### config.mk
export PLATFORM = ihp-sg13g2
export DESIGN_NAME = usb_rx
export DESIGN_NICKNAME = d
export VERILOG_FILES = /design/src/rtl/usb_rx.sv
export SDC_FILE = /design/constraint.sdc
export NUM_CORES = 1
export LEC_CHECK = 0
export BUFFER_PORTS_ARGS = -buffer_cell sg13g2_buf_4
export CORE_ASPECT_RATIO = 1.2
export CORE_MARGIN = 22
export CORE_UTILIZATION = 40
export DETAILED_ROUTE_END_ITERATION = 8
export GPL_ROUTABILITY_DRIVEN = 1
export HOLD_SLACK_MARGIN = 0.1
export SYNTH_ARGS = -nofsm -noshare
export SYNTH_HDL_FRONTEND = slang
export SYNTH_SLANG_ARGS = --single-unit
### constraint.sdc
create_clock -name clk -period 1.29 [get_ports clk]
set_clock_uncertainty 0.15 [all_clocks]
set_input_delay 0.1935 -clock clk [delete_from_list [all_inputs] [get_ports clk]]
set_output_delay 0.1935 -clock clk [all_outputs]
set_load 0.02 [all_outputs]
### src/rtl/usb_rx.sv
// Low-speed USB receiver: recovers bit timing from D+/D-, NRZI-decodes, removes stuffed bits,
// tracks SYNC/EOP and hands packet bytes to the protocol layer as one-cycle strobes.
`timescale 1ns/1ps

package usb_rx_pkg;
    typedef struct packed {
        logic p;
        logic n;
    } d_port_t;

    typedef enum logic [1:0] {
        LINE_SE0 = 2'b00,
        LINE_J   = 2'b01,
        LINE_K   = 2'b10,
        LINE_SE1 = 2'b11
    } line_t;

    typedef enum logic [2:0] {
        ST_IDLE,
        ST_SYNC,
        ST_DATA,
        ST_EOP,
        ST_ABORT
    } state_t;
endpackage

module usb_rx
    import usb_rx_pkg::*;
#(
    parameter int CLKS_PER_BIT = 16
) (
    input  logic       clk,
    input  logic       reset,
    input  d_port_t    d,
    output logic [7:0] data,
    output logic       valid,
    output logic       active,
    output logic       eop,
    output logic       err
);
    localparam int PW = $clog2(CLKS_PER_BIT);
    localparam logic [PW-1:0] PHASE_LAST = PW'(CLKS_PER_BIT - 1);
    localparam logic [PW-1:0] PHASE_MID  = PW'(CLKS_PER_BIT / 2);

    line_t         line1, line2, line3, last_jk;
    logic [PW-1:0] phase;
    logic          jk_edge, sample, line_jk, bit_val;

    state_t     state, state_d;
    line_t      prev_jk, prev_jk_d;
    logic [2:0] bit_cnt, bit_cnt_d, ones, ones_d;
    logic [7:0] shift, shift_d, data_d;
    logic       valid_d, active_d, eop_d, err_d;
    logic       misaligned, misaligned_d, se0_seen, se0_seen_d;

    // Edges are seen on line2 while line3 (one clk later) is what gets sampled, so phase 0
    // lines up with the first clk of the new level in line3.
    assign jk_edge = (line2 == LINE_J || line2 == LINE_K) && (line2 != last_jk);
    assign sample  = (phase == PHASE_MID);
    assign line_jk = (line3 == LINE_J || line3 == LINE_K);
    assign bit_val = (line3 == prev_jk);

    // NOTE: sequential state uses non-blocking assignments so every register sees pre-edge values.
    always_ff @(posedge clk) begin
        if (reset) begin
            line1   <= LINE_J;
            line2   <= LINE_J;
            line3   <= LINE_J;
            last_jk <= LINE_J;
            phase   <= '0;
        end else begin
            line1 <= line_t'({d.p, d.n});
            line2 <= line1;
            line3 <= line2;
            if (line2 == LINE_J || line2 == LINE_K) last_jk <= line2;
            if (jk_edge || phase == PHASE_LAST) phase <= '0;
            else                                phase <= phase + PW'(1);
        end
    end

    always_ff @(posedge clk) begin
        if (reset) begin
            state      <= ST_IDLE;
            prev_jk    <= LINE_J;
            bit_cnt    <= '0;
            ones       <= '0;
            shift      <= '0;
            misaligned <= 1'b0;
            se0_seen   <= 1'b0;
            data       <= '0;
            valid      <= 1'b0;
            active     <= 1'b0;
            eop        <= 1'b0;
            err        <= 1'b0;
        end else begin
            state      <= state_d;
            prev_jk    <= prev_jk_d;
            bit_cnt    <= bit_cnt_d;
            ones       <= ones_d;
            shift      <= shift_d;
            misaligned <= misaligned_d;
            se0_seen   <= se0_seen_d;
            data       <= data_d;
            valid      <= valid_d;
            active     <= active_d;
            eop        <= eop_d;
            err        <= err_d;
        end
    end

    // NOTE: every combinational output is given a default first, so no branch can infer a latch.
    always_comb begin
        state_d      = state;
        prev_jk_d    = prev_jk;
        bit_cnt_d    = bit_cnt;
        ones_d       = ones;
        shift_d      = shift;
        misaligned_d = misaligned;
        se0_seen_d   = se0_seen;
        data_d       = data;
        active_d     = active;
        valid_d      = 1'b0;
        eop_d        = 1'b0;
        err_d        = 1'b0;

        case (state)
            ST_IDLE: begin
                if (jk_edge && line2 == LINE_K) begin
                    state_d   = ST_SYNC;
                    bit_cnt_d = '0;
                    ones_d    = '0;
                    prev_jk_d = LINE_J;
                end
            end
            ST_SYNC: begin
                if (sample) begin
                    if (!line_jk) begin
                        state_d = ST_IDLE;
                    end else begin
                        prev_jk_d = line3;
                        // The trailing 1 of SYNC counts toward the stuffing run.
                        ones_d = bit_val ? ones + 3'd1 : 3'd0;
                        if (bit_cnt == 3'd7) begin
                            if (bit_val) begin
                                state_d   = ST_DATA;
                                active_d  = 1'b1;
                                bit_cnt_d = '0;
                            end else begin
                                state_d = ST_IDLE;
                            end
                        end else if (bit_val) begin
                            state_d = ST_IDLE;
                        end else begin
                            bit_cnt_d = bit_cnt + 3'd1;
                        end
                    end
                end
            end
            ST_DATA: begin
                if (sample) begin
                    if (!line_jk) begin
                        state_d      = ST_EOP;
                        misaligned_d = (bit_cnt != 3'd0);
                    end else begin
                        prev_jk_d = line3;
                        if (ones == 3'd6) begin
                            if (bit_val) begin
                                state_d    = ST_ABORT;
                                err_d      = 1'b1;
                                active_d   = 1'b0;
                                se0_seen_d = 1'b0;
                            end else begin
                                ones_d = '0;
                            end
                        end else begin
                            ones_d    = bit_val ? ones + 3'd1 : 3'd0;
                            shift_d   = {bit_val, shift[7:1]};
                            bit_cnt_d = bit_cnt + 3'd1;
                            if (bit_cnt == 3'd7) begin
                                data_d  = shift_d;
                                valid_d = 1'b1;
                            end
                        end
                    end
                end
            end
            ST_EOP: begin
                if (sample) begin
                    if (line3 == LINE_J) begin
                        eop_d    = 1'b1;
                        err_d    = misaligned;
                        active_d = 1'b0;
                        state_d  = ST_IDLE;
                    end else if (line3 == LINE_K) begin
                        err_d    = 1'b1;
                        active_d = 1'b0;
                        state_d  = ST_IDLE;
                    end
                end
            end
            ST_ABORT: begin
                if (sample) begin
                    if (!line_jk)                         se0_seen_d = 1'b1;
                    else if (se0_seen && line3 == LINE_J) state_d    = ST_IDLE;
                end
            end
            default: state_d = ST_IDLE;
        endcase
    end
endmodule

# --- After elaboration in Yosys (flattened, before gate mapping) ---
# Index checks and enable logic that the tools add are counted.
word_totals:
  regBits: 45
  latchBits: 0
  ram_bits: 0
  rom_bits: 0
  in_bits: 4
  out_inout_bits: 12
  word_cells: 151
  memories: 0
op_classes:
  add_sub_neg: 3
  mul: 0
  n_div: 0
  n_lt_le_gt_ge: 0
  n_eq_ne: 38
  n_shift: 0
  mux: 63
  n_bitwise: 5
  n_reduce_logical: 25
op_table:
  columns: ["operator", "count"]
  rows:
  - ["3-bit 2-to-1 mux", 30]
  - ["2-bit != test, second input constant", 15]
  - ["1-bit 2-to-1 mux", 22]
  - ["11-bit AND reduction", 2]
  - ["3-bit != test, second input constant", 6]
  - ["3-bit one-hot mux with 3 select lines", 2]
  - ["3-bit one-hot mux with 5 select lines", 1]
  - ["7-bit AND reduction", 2]
  - ["3-bit == test, second input constant", 3]
  - ["9-bit AND reduction", 1]
  - ["3-bit nonzero test", 3]
  - ["4-bit == test, second input constant", 2]
  - ["2-bit 2-to-1 mux", 4]
  - ["4-bit AND reduction", 2]
  - ["3-bit by 1-bit adder with 3-bit output, second input constant", 2]
  - ["3-bit by 2-bit == test with 1-bit output, second input constant", 2]
  - ["1-bit NOT", 5]
  - ["5-bit AND reduction", 1]
  - ["5-bit OR reduction", 1]
  - ["4-bit by 1-bit adder with 4-bit output, second input constant", 1]
  - ["2-bit by 1-bit == test with 1-bit output, second input constant", 2]
  - ["2-bit == test, second input constant", 2]
  - ["2-bit by 1-bit != test with 1-bit output, second input constant", 2]
  - ["4-bit != test, second input constant", 1]
  - ["13 further kinds", 20]

# --- Longest topological paths before layout ---
# Gate-level depths: netlist of the first run.
logic_depth:
  ltp_word: 6
  ltp_mapped: 8
  mapped_depth_nobuf: 6

# --- Worst setup path before layout of the first run ---
# OpenSTA, ideal clock, no wires.
synth_timing:
  kind: "register to register"
  from: "register line3[0]"
  to: "register data[7]"
  setup_time_ns: 0.126
  t_arrival_ns: 1.116
  required_time_ns: 1.014
  slack_ns: -0.103
  path_stages_with_launch: 9
  path_buffers: 2
  period_less_slack_ns: 1.393
  path_cell_list: "dfrbpq_1 > xnor2_1 > nor3_2 > nand3_1 > buf_4 > nand2b_1 > buf_4 > or2_1 > a21oi_1"
synth_between:
  elab_chain_cells: 3
  word_cells_on_any_way: 5
  classes_between: "eq/ne (3); reduce/logical (2)"
synth_rtl:
  columns: ["item", "line", "rtl"]
  rows:
  - ["start: declaration", "45", "line_t line1, line2, line3, last_jk;"]
  - ["start signal: assignment", "74", "line3 <= line2;"]
  - ["2-bit by 1-bit == test with 1-bit output / 2-bit == test (equally long branches)", "60", "assign line_jk = (line3 == LINE_J || line3 == LINE_K);"]
  - ["1-bit logical OR", "60", null]
  - ["5-bit AND reduction (no line)", null, null]
  - ["end signal: assignment", "103", "data <= data_d;"]
  - ["end: declaration", "35", "output logic [7:0] data,"]
# Several ways; a longest one is shown, not always the timed one.
# A chain may end at the register's enable or synchronous reset.

# --- Final worst setup path of the first run ---
layout_timing:
  from: "register ones[0]"
  to: "register state[0]"
layout_between:
  elab_chain_cells: 3
layout_rtl:
  columns: ["item", "line", "rtl"]
  rows:
  - ["start: declaration", "51", "logic [2:0] bit_cnt, bit_cnt_d, ones, ones_d;"]
  - ["start signal: assignment", "99", "ones <= ones_d;"]
  - ["3-bit == test", "166", "if (ones == 3'd6) begin"]
  - ["3-bit != test (no line)", null, null]
  - ["11-bit AND reduction (no line)", null, null]
  - ["end signal: assignment", "96", "state <= state_d;"]
  - ["end: declaration", "49", "state_t state, state_d;"]
# Every way passes these cells.

==> metrics, run 1 <==
Leak Pwr=between 0.2 and 0.3 uW; fmax=0.770 GHz; Total GRT Usage=4.62%; Routed Wire Length=7.00 mm; Worst setup EP type=flop; Max Cap Viol=0; worst r2r src=ones[0]; first-pass GRT wire length=10.8 mm; RSZ-0062 raised after global routing=true; clock transition at the registers of the reported paths=0.04 ns; Slew @ Worst Pin=0.233 ns; die area=roughly 21,000 um2; Wirelength per Cell=18.7 um; clock root buffer=buf_4; Synth Register Bits=44; top post-synthesis cells by area=dfrbpq_1, mux2_1, nand2_1; initial antenna violation count=0; area grow syn2layout=36.6%; power per cell area=about 480 nW/um2; Via Count=~1,900; setup slack, reg-to-reg=-0.009 ns; CTS max path bufs=2; Hold Crit Depth=1; sequential area share after synthesis=53.3%; max-fanout violation count=0; vias per cell=5.16; cell row count=28; Post-Layout Inst Area=5520 um2; Peak VDD IR=3190 uV; Final WS setup=-0.00867 ns; Starting Density=41.7%; filler cell count=approximately 540; Avg Inst Size Synth=16.8 um2; Synth Warn #=1; TritonCTS buffer count=9; critical path peak fanout=3; HPWL after DPL=approximately 4.9 mm; HP Class=reg2reg; failing checks=negative setup slack; max-slew violations=0; Core Area=9700 um2; clock sink count=44; CP Launch Type=flop; I/O Pins=16; Post-Place Setup Slack=-0.0413 ns; Min-Delay Endpoint=line2[1]; die height=154 um; minimum clock period=~1.3 ns; drt first pass iters=4; CTS H-tree depth=3; nets=376; Hold Violations, Final=0; Synth top area share=between 50% and 60%; # Taps=0; GP Congestion=0.468; Clock Latency Late Sink=0.23 ns; hold path start=line1[1]; CTS tree=done; Congestion Overflow GR=0; Setup Viol. Count Final=5; largest net degree at the start of global routing=9; Initial DRC Count=90; n_diodes=0; Worst Reg-to-Reg Cells=6; leading area contributor after synthesis=dfrbpq_1; outcome=complete, but fails checks; Cell variety after synth=31; required time of the worst setup path=1.25 ns; WP data arrival=about 1.3 ns; area of the mapped netlist=approximately 4000 um2; Port Buffers=15; r2r endpoint=state[0]; # DRC=0; share of layout cells above drive strength 1=roughly a quarter; Synth Instances=241; die width=136 um; Post-DRT Antenna Nets=0; slew margin rel.=90.7%; post-place instance area=4840 um2; fin crit share=101%; kind of critical path=reg2reg; vias in the first global route=1,919
==> what timing repair did <==
item	4_1_cts	5_1_grt
endpoints found under the hold margin	8	0
hold buffers	3	0
pin swaps	1	26
gates resized for setup	4	55
setup endpoints to repair	10	30
setup buffers	5	18
==> state kept, by name, indices dropped and copies added, names as in the netlist <==
name	flops
err	1
phase	4
active	1
valid	1
line2	2
bit_cnt	3
eop	1
prev_jk	2
data	8
se0_seen	1
line3	2
last_jk	2
ones	3
state	3
shift	7
line1	2
misaligned	1
==> per-layer routing <==
metal | routed length [um] | vias up | GRT usage, %
Metal1 | - | 1068 | -
Metal2 | 4060 | 825 | 12.1
Metal3 | 2700 | 35 | 6.91
Metal4 | 244 | 0 | 0.112
Metal5 | 0 | - | 0
==> per-stage QoR <==
stage,setup TNS (ns),hold WS (ns),total power [uW],util (%),instances
2_1_floorplan,-0.0490,0.0964,2010,-,284
3_3_place_gp,-0.0158,0.0996,2070,49.8,335
3_5_place_dp,-0.0501,0.101,2070,49.8,335
4_1_cts,-0.00786,0.107,2670,52.5,356
5_1_grt,-1.73,0.119,2760,56.9,374
6_report,-0.0298,0.111,2670,56.9,374
==> final cells by class <==
class / count / area [um2] / area share, %
flip-flops and latches: 44 / 2170 / 39.3
multi-input cells: 177 / 1940 / 35.2
repair buffers: 86 / 885 / 16.0
tie cells: 44 / 319 / 5.78
clock buffers: 9 / 131 / 2.37
inverters: 10 / 56.2 / 1.02
clock inverters: 4 / 21.8 / 0.394
==> power breakdown <==
group | total, uW | switching, uW | internal [uW]
sequential | 1870 | 12.3 | 1850
clock | 573 | 307 | 266
combinational | 227 | 125 | 102
==> cell usage in the layout, fill, tap and decap left out, types with 10 or more instances in the layout <==
cell type  instances
a21oi_2           11
nand2_1           16
nor3_1            11
mux2_1            11
nor2b_1           11
nand2b_1          10
nor2_1            10
nand2_2           11
buf_1             54
or2_1             11
dfrbpq_1          37
tiehi             44
o21ai_1           13
buf_4             25
inv_1             13
==> cell families after synthesis <==
| family | share of synthesized area (%) |
|---|---|
| buffers and inverters | 3.32 |
| multiplexers | 4.94 |
| AND/OR/NAND/NOR | 26.4 |
| other | 0.180 |
| AO/OA/AOI/OAI | 9.69 |
| XOR/XNOR | 2.15 |
| flip-flops | 53.3 |
==> critical path, stage by stage, from the launching register on <==
cell and delay (ns):
dfrbpq_1 0.18, nand3b_1 0.20, nor3_1 0.16, nand2b_1 0.10
nand2_1 0.07, a22oi_1 0.13, mux2_1 0.19
==> synth_stat cells, drive strengths merged <==
cell / instances
a21o: 5
a21oi: 18
a221oi: 1
a22oi: 3
and2: 4
and3: 1
and4: 2
buf: 9
dfrbpq: 44
inv: 10
mux2: 11
nand2: 27
nand2b: 15
nand3: 8
nand3b: 1
nand4: 1
nor2: 14
nor2b: 16
nor3: 13
nor4: 5
o21ai: 13
or2: 11
or3: 1
or4: 1
tiehi: 1
xnor2: 2
xor2: 4
==> how the worst max path moves through the flow <==
stage,endpoint,slack [ns],startpoint
4_1_cts,bit_cnt[1],-0.008,line3[1]
5_1_grt,data[2],-0.09,phase[1]
3_5_place_dp,bit_cnt[1],-0.04,line3[0]
3_3_place_gp,bit_cnt[1],-0.02,line3[0]
6_report,state[0],-0.009,ones[0]
2_1_floorplan,data[7],-0.05,line3[0]
(Power assumes the default switching activity.)
==> inputs of run 2 (changes only) <==
GPL_TIMING_DRIVEN = 1   (was unset)
SKIP_LAST_GASP = 1   (was unset)
==> metrics, run 2 (same netlist as run 1, synthesis figures left out) <==
largest net degree at the start of global routing=9 (unchanged); first-pass GRT wire length=10.8 mm (unchanged); outcome=complete, but fails checks (unchanged); Leak Pwr=0.292 uW (was 0.290 uW); Clock Latency Late Sink=0.23 ns (about the same); placed cell count=335 (unchanged); setup_tns=-0.0504 ns (was -0.0298 ns); Max Cap Viol=0 (unchanged); TritonCTS buffer count=9 (unchanged); vias per cell=5.20 (was 5.16); # DRC=0 (unchanged); Finished Layout Cells=374 (unchanged); Slew @ Worst Pin=0.220 ns (was 0.233 ns); r2r endpoint=bit_cnt[2] (was state[0]); Hold Crit Depth=1 (unchanged); Setup Viol. Count Final=4 (was 5); clock transition at the registers of the reported paths=0.04 ns (about the same); HPWL after DPL=4.87 mm (unchanged); routed wl Metal3=2.73 mm (was 2.70 mm); critical path peak fanout=4 (was 3); n_diodes=0 (unchanged); CTS max path bufs=2 (unchanged); Min-Delay Endpoint=line2[1] (unchanged); slew margin rel.=91.2% (was 90.7%); CTS H-tree depth=3 (unchanged); largest register by flop count=data (unchanged); # Taps=0 (unchanged); Core Util, Final=56.5% (was 56.9%); cell row count=28 (unchanged); die width=136 um (unchanged); CTS tree=done (unchanged); commonest non-fill, non-tap cell in the layout=buf_1 (unchanged); Starting Density=41.7% (unchanged); CP startpoint=line3[1] (was ones[0]); power per cell area=487 nW/um2 (was 483 nW/um2); CP Launch Type=flop (unchanged); fmax=0.754 GHz (was 0.770 GHz); Metal4 Routed Length=286 um (was 244 um); fin crit share=103% (was 101%); area grow syn2layout=35.7% (was 36.6%); kind of critical path=reg2reg (unchanged); Clock Power Share=21.4% (was 21.5%); hold path start=line1[1] (unchanged); Routed Wire Length=6.99 mm (was 7.00 mm); post-place instance area=4840 um2 (unchanged); WL Metal2=3.97 mm (was 4.06 mm); Initial DRC Count=81 (was 90); GP Congestion=0.468 (unchanged); RSZ-0062 raised after global routing=true (unchanged); Port Buffers=15 (unchanged); die height=154 um (unchanged); largest registers=data x8, shift x7, phase x4 (unchanged); Worst setup EP type=flop (unchanged); Congestion Overflow GR=0 (unchanged); Post-DRT Antenna Nets=0 (unchanged); setup slack, reg-to-reg=-0.04 ns (was -0.009 ns); minimum clock period=1.33 ns (was 1.30 ns); clock sink count=44 (unchanged); drt first pass iters=4 (unchanged); HP Class=reg2reg (unchanged); most frequent cells in the layout=buf_1, tiehi, dfrbpq_1 (unchanged); Wirelength per Cell=18.7 um (about the same); Post-Layout Inst Area=5480 um2 (was 5520 um2); Total GRT Usage=4.62% (unchanged); number of flip-flops under the largest register name=8 (unchanged); required time of the worst setup path=1.26 ns (was 1.25 ns); clock root buffer=buf_4 (unchanged); Final Hold Slack=0.111 ns (about the same); WP data arrival=1.29 ns (was 1.26 ns); nets=376 (unchanged); I/O Pins=16 (unchanged); switching pwr=446 uW (was 444 uW); part of the power in registers=69.9% (was 70.0%); failing checks=negative setup slack (unchanged); worst r2r src=line3[1] (was ones[0]); Worst Reg-to-Reg Cells=8 (was 6); vias in the first global route=1,919 (unchanged); die area=20,900 um2 (unchanged); initial antenna violation count=0 (unchanged); Final WS setup=-0.0358 ns (was -0.00867 ns); Comb pwr share=8.6% (was 8.5%); max-fanout violation count=0 (unchanged); Via Count=1,946 (was 1,928); Core Area=9700 um2 (unchanged); Peak VDD IR=3330 uV (was 3190 uV); Internal Pwr Total=2220 uW (about the same); max-slew violations=0 (unchanged); share of layout cells above drive strength 1=21.4% (was 23.8%); Sw Share=16.7% (about the same); Hold Violations, Final=0 (unchanged)
-- run 2: cell types whose count changed in the layout (fill, tap and decap cells not counted) --
| cell | delta |
|---|---|
| a21oi_1 | +2 |
| nor2b_2 | -1 |
| nand2_2 | -2 |
| nand2_1 | +2 |
| inv_1 | +1 |
| nor2b_1 | +1 |
| a21oi_2 | -2 |
| nor3_2 | -1 |
| nor2_2 | -2 |
| nor2_1 | +2 |
| inv_2 | -1 |
| nor3_1 | +1 |
-- run 2: per-layer routing --
layer	part of all wire, %	GRT usage [%]	vias to the layer above
Metal5	0	0	-
Metal4	4.1	0.112	0
Metal3	39	6.91	42
Metal2	57	12.1	834
Metal1	-	-	1070
-- run 2: worst max-delay path by stage --
stage	slack (ns)	end	cells after the start
floorplan	-0.05	data[7]	8
detailed placement	-0.04	bit_cnt[1]	7
global placement	-0.02	bit_cnt[1]	7
global route	-0.1	data[6]	9
finish	-0.04	bit_cnt[2]	8
CTS	-0.01	ones[0]	6
-- run 2: layout make-up --
cell class	instances	area [um2]
Timing Repair Buffer	86	885
Fill cell	540	4220
Inverter	10	54.4
Sequential cell	44	2170
Clock inverter	4	21.8
Clock buffer	9	131
Multi-Input combinational cell	177	1910
Tie cell	44	319
-- run 2: through the flow --
stage,power [uW],setup slack [ns]
detailed placement,2070,-0.0413
finish,2670,-0.0358
global route,2770,-0.0958
floorplan,2010,-0.0490
global placement,2070,-0.0158
CTS,2660,-0.0106
-- run 2: worst max-delay path, cell delays in order (launching register included) --
cell and delay, ns:
dfrbpq_2 0.20, xor2_1 0.13, or2_1 0.16, a221oi_1 0.14, buf_2 0.12, buf_1 0.09, nand3_1 0.07, o21ai_1 0.06
a21o_1 0.09
-- run 2: power by group through the flow --
stage	combinational, uW	sequential, uW	clock, uW
final	231	1870	572
after global routing	256	1860	645
after CTS	201	1860	601
after detailed placement	187	1890	0
after global placement	188	1890	0
after floorplan	120	1890	0
-- run 2: what timing repair did --
| item | 4_1_cts | 5_1_grt |
|---|---|---|
| pin swaps | 1 | 23 |
| setup endpoints to repair | 10 | 30 |
| gates resized for setup | 3 | 47 |
| cloned | 0 | 0 |
| setup buffers | 5 | 18 |
| endpoints found under the hold margin | 8 | 0 |
| hold buffers | 3 | 0 |
==> inputs of run 3 (changes only) <==
ABC_AREA = 1   (was unset)
==> metrics, run 3 <==
Wirelength per Cell=17.8 um (was 18.7 um); fin crit share=98.8% (was 103%); Max stage delay on crit path=0.22 ns (was 0.20 ns); Core Area=10,200 um2 (was 9700 um2); WP data arrival=1.24 ns (was 1.29 ns); initial antenna violation count=0 (unchanged); nets=406 (was 376); HPWL after DPL=5.21 mm (was 4.87 mm); share of layout cells above drive strength 1=21.8% (was 21.4%); CP delay by family, top=buffers and inverters (was compound AO/OA/AOI/OAI gates); die area=21,400 um2 (was 20,900 um2); Setup Viol. Count Final=0 (was 4); setup_tns=0 ns (was -0.0504 ns); Via Count=2,054 (was 1,946); Slew @ Worst Pin=0.230 ns (was 0.220 ns); TritonCTS buffer count=9 (unchanged); die height=156 um (was 154 um); FF/Latch Area=2170 um2 (unchanged); max-slew violations=0 (unchanged); CTS max path bufs=2 (unchanged); largest net degree at the start of global routing=9 (unchanged); power per cell area=620 nW/um2 (was 487 nW/um2); sequential area share after synthesis=51.7% (was 53.3%); GP Congestion=0.498 (was 0.468); # DRC=0 (unchanged); Leak Pwr=0.317 uW (was 0.292 uW); clock sink count=44 (unchanged); Tot Pwr=3360 uW (was 2670 uW); area grow syn2layout=29.9% (was 35.7%); vias per cell=5.08 (was 5.20); Post-DRT Antenna Nets=0 (unchanged); commonest non-fill, non-tap cell in the layout=tiehi (was buf_1); drt first pass iters=4 (unchanged); top cells by count, synth=nand2_1, dfrbpq_1, nor2_1 (was dfrbpq_1, nand2_1, a21oi_1); filler cell count=622 (was 540); cell row count=29 (was 28); slew margin rel.=90.8% (was 91.2%); vias in the first global route=1,944 (was 1,919); Core Util, Final=53.1% (was 56.5%); RSZ-0062 raised after global routing=true (unchanged); largest registers=data x8, shift x7, phase x4 (unchanged); area of the mapped netlist=4170 um2 (was 4040 um2); part of the power in registers=59.3% (was 69.9%); number of flip-flops under the largest register name=8 (unchanged); Clock Power Share=17.4% (was 21.4%); leading area contributor after synthesis=dfrbpq_1 (unchanged); Avg Inst Size Synth=14.6 um2 (was 16.8 um2); top post-synthesis cells by area=dfrbpq_1, nand2_1, nor2_1 (was dfrbpq_1, mux2_1, nand2_1); fmax=0.784 GHz (was 0.754 GHz); HP Class=reg2reg (unchanged); Synth Instances=286 (was 241); die width=137 um (was 136 um); Max Cap Viol=0 (unchanged); Synth Register Bits=44 (unchanged); outcome=completed (was complete, but fails checks); Internal Pwr Total=2540 uW (was 2220 uW); clock root buffer=buf_4 (unchanged); CTS H-tree depth=3 (unchanged); kind of critical path=reg2reg (unchanged); Worst setup EP type=flop (unchanged); critical path peak fanout=5 (was 4); most frequent cells in the layout=tiehi, nand2_1, buf_1 (was buf_1, tiehi, dfrbpq_1); Cell variety after synth=24 (was 31); clock transition at the registers of the reported paths=0.05 ns (was 0.04 ns); # Taps=0 (unchanged); Synth top area share=51.7% (was 53.3%); n_diodes=0 (unchanged); first-pass GRT wire length=11.1 mm (was 10.8 mm); Clock Latency Late Sink=0.24 ns (was 0.23 ns); CP Launch Type=flop (unchanged); Congestion Overflow GR=0 (unchanged); Routed Wire Length=7.20 mm (was 6.99 mm); Peak VDD IR=6400 uV (was 3330 uV); multi-input logic area=1860 um2 (was 1910 um2); I/O Pins=16 (unchanged); Comb pwr share=23.4% (was 8.6%); Total GRT Usage=4.57% (was 4.62%); Worst Path Buf+Inv=3 (was 2); Sw Share=24.5% (was 16.7%); Hold Violations, Final=0 (unchanged); largest register by flop count=data (unchanged); most common cell in the synthesized netlist=nand2_1 (was dfrbpq_1); max-fanout violation count=0 (unchanged); Crit-path slowest cell=dfrbpq_2 (unchanged); Starting Density=40.9% (was 41.7%); required time of the worst setup path=1.25 ns (was 1.26 ns); Initial DRC Count=86 (was 81); Port Buffers=15 (unchanged); CP cell instances=xnor2_1 > inv_4 > nand2_2 > nor2_2 > buf_8 > buf_1 > o21ai_1 > a21oi_1 (was xor2_1 > or2_1 > a221oi_1 > buf_2 > buf_1 > nand3_1 > o21ai_1 > a21o_1); Synth Warn #=1 (unchanged); Final Hold Slack=0.116 ns (was 0.111 ns); minimum clock period=1.28 ns (was 1.33 ns); Top FF cell, synth=dfrbpq_1 (unchanged); CTS tree=done (unchanged); Finished Layout Cells=404 (was 374); switching pwr=824 uW (was 446 uW); placed cell count=372 (was 335)
-- run 3: changes by cell type after synthesis, sizes merged, moves of 6 or more --
| cell | previous run | this run |
|---|---|---|
| nand3 | 8 | 14 |
| nand2b | 15 | 5 |
| nand2 | 27 | 59 |
| mux2 | 11 | 0 |
| nor2 | 14 | 43 |
| or2 | 11 | 0 |
| o21ai | 13 | 22 |
| inv | 10 | 33 |
-- run 3: routing by layer --
metal,vias up,wire length (um),GRT usage (%)
Metal5,-,0,0
Metal2,870,4150,12.5
Metal4,0,288,0.0672
Metal1,1131,-,-
Metal3,53,2760,6.58
-- run 3: area by class of cell --
cell class                 count  area share, %
inverter                      33           3.51
timing repair buffer          69           13.5
sequential                    44           40.0
clock inverter                 4          0.402
tie                           44           5.89
multi-input combinational    201           34.3
clock buffer                   9           2.41
-- run 3: cells by family (layout without fill, tap and decap cells) --
| logic type | count (synthesis) | count (layout) | share of synthesized area (%) |
|---|---|---|---|
| flops | 44 | 44 | 51.7 |
| buf+inv | 40 | 115 | 6.70 |
| other cells | 1 | 44 | 0.174 |
| simple gates | 150 | 150 | 29.5 |
| compound gates | 44 | 44 | 9.57 |
| xor+xnor | 7 | 7 | 2.43 |
-- run 3: worst register-to-register path: cells and delay by family (launching register included) --
family,cells,stage delay [ns]
flip-flops,1,0.22
XOR/XNOR,1,0.19
AO/OA/AOI/OAI,2,0.14
buffers and inverters,3,0.27
AND/OR/NAND/NOR,2,0.19
-- run 3: per-stage QoR --
step / cell area, um2 / setup WS, ns
3_3_place_gp: 4900 / -0.0126
4_1_cts: 5120 / 0.000425
3_5_place_dp: 4900 / -0.0230
6_report: 5420 / 0.0150
2_1_floorplan: 4490 / 0.0948
5_1_grt: 5420 / -0.0876
-- run 3: power groups by stage --
stage	clock [uW]	combinational (uW)	sequential (uW)
floorplan	0	463	2000
global placement	0	626	2010
detailed placement	0	631	2010
CTS	613	642	1990
global route	668	863	2000
finish	584	786	1990
-- run 3: worst paths after layout --
check | startpoint | end | slack, ns | cells after the start
max | line3[0] | shift[1] | 0.01 | 8
min | line1[1] | line2[1] | 0.12 | 1
max reg2reg | line3[0] | shift[1] | 0.01 | 8
min reg2reg | line1[1] | line2[1] | 0.12 | 1
-- run 3: what timing repair did --
| action | in CTS | in global routing |
|---|---|---|
| setup buffers | 0 | 15 |
| hold buffers | 4 | 0 |
| endpoints found under the hold margin | 10 | 0 |
| endpoints found under the setup margin | 12 | 25 |
| pin swaps | 1 | 15 |
| gates resized for setup | 3 | 48 |
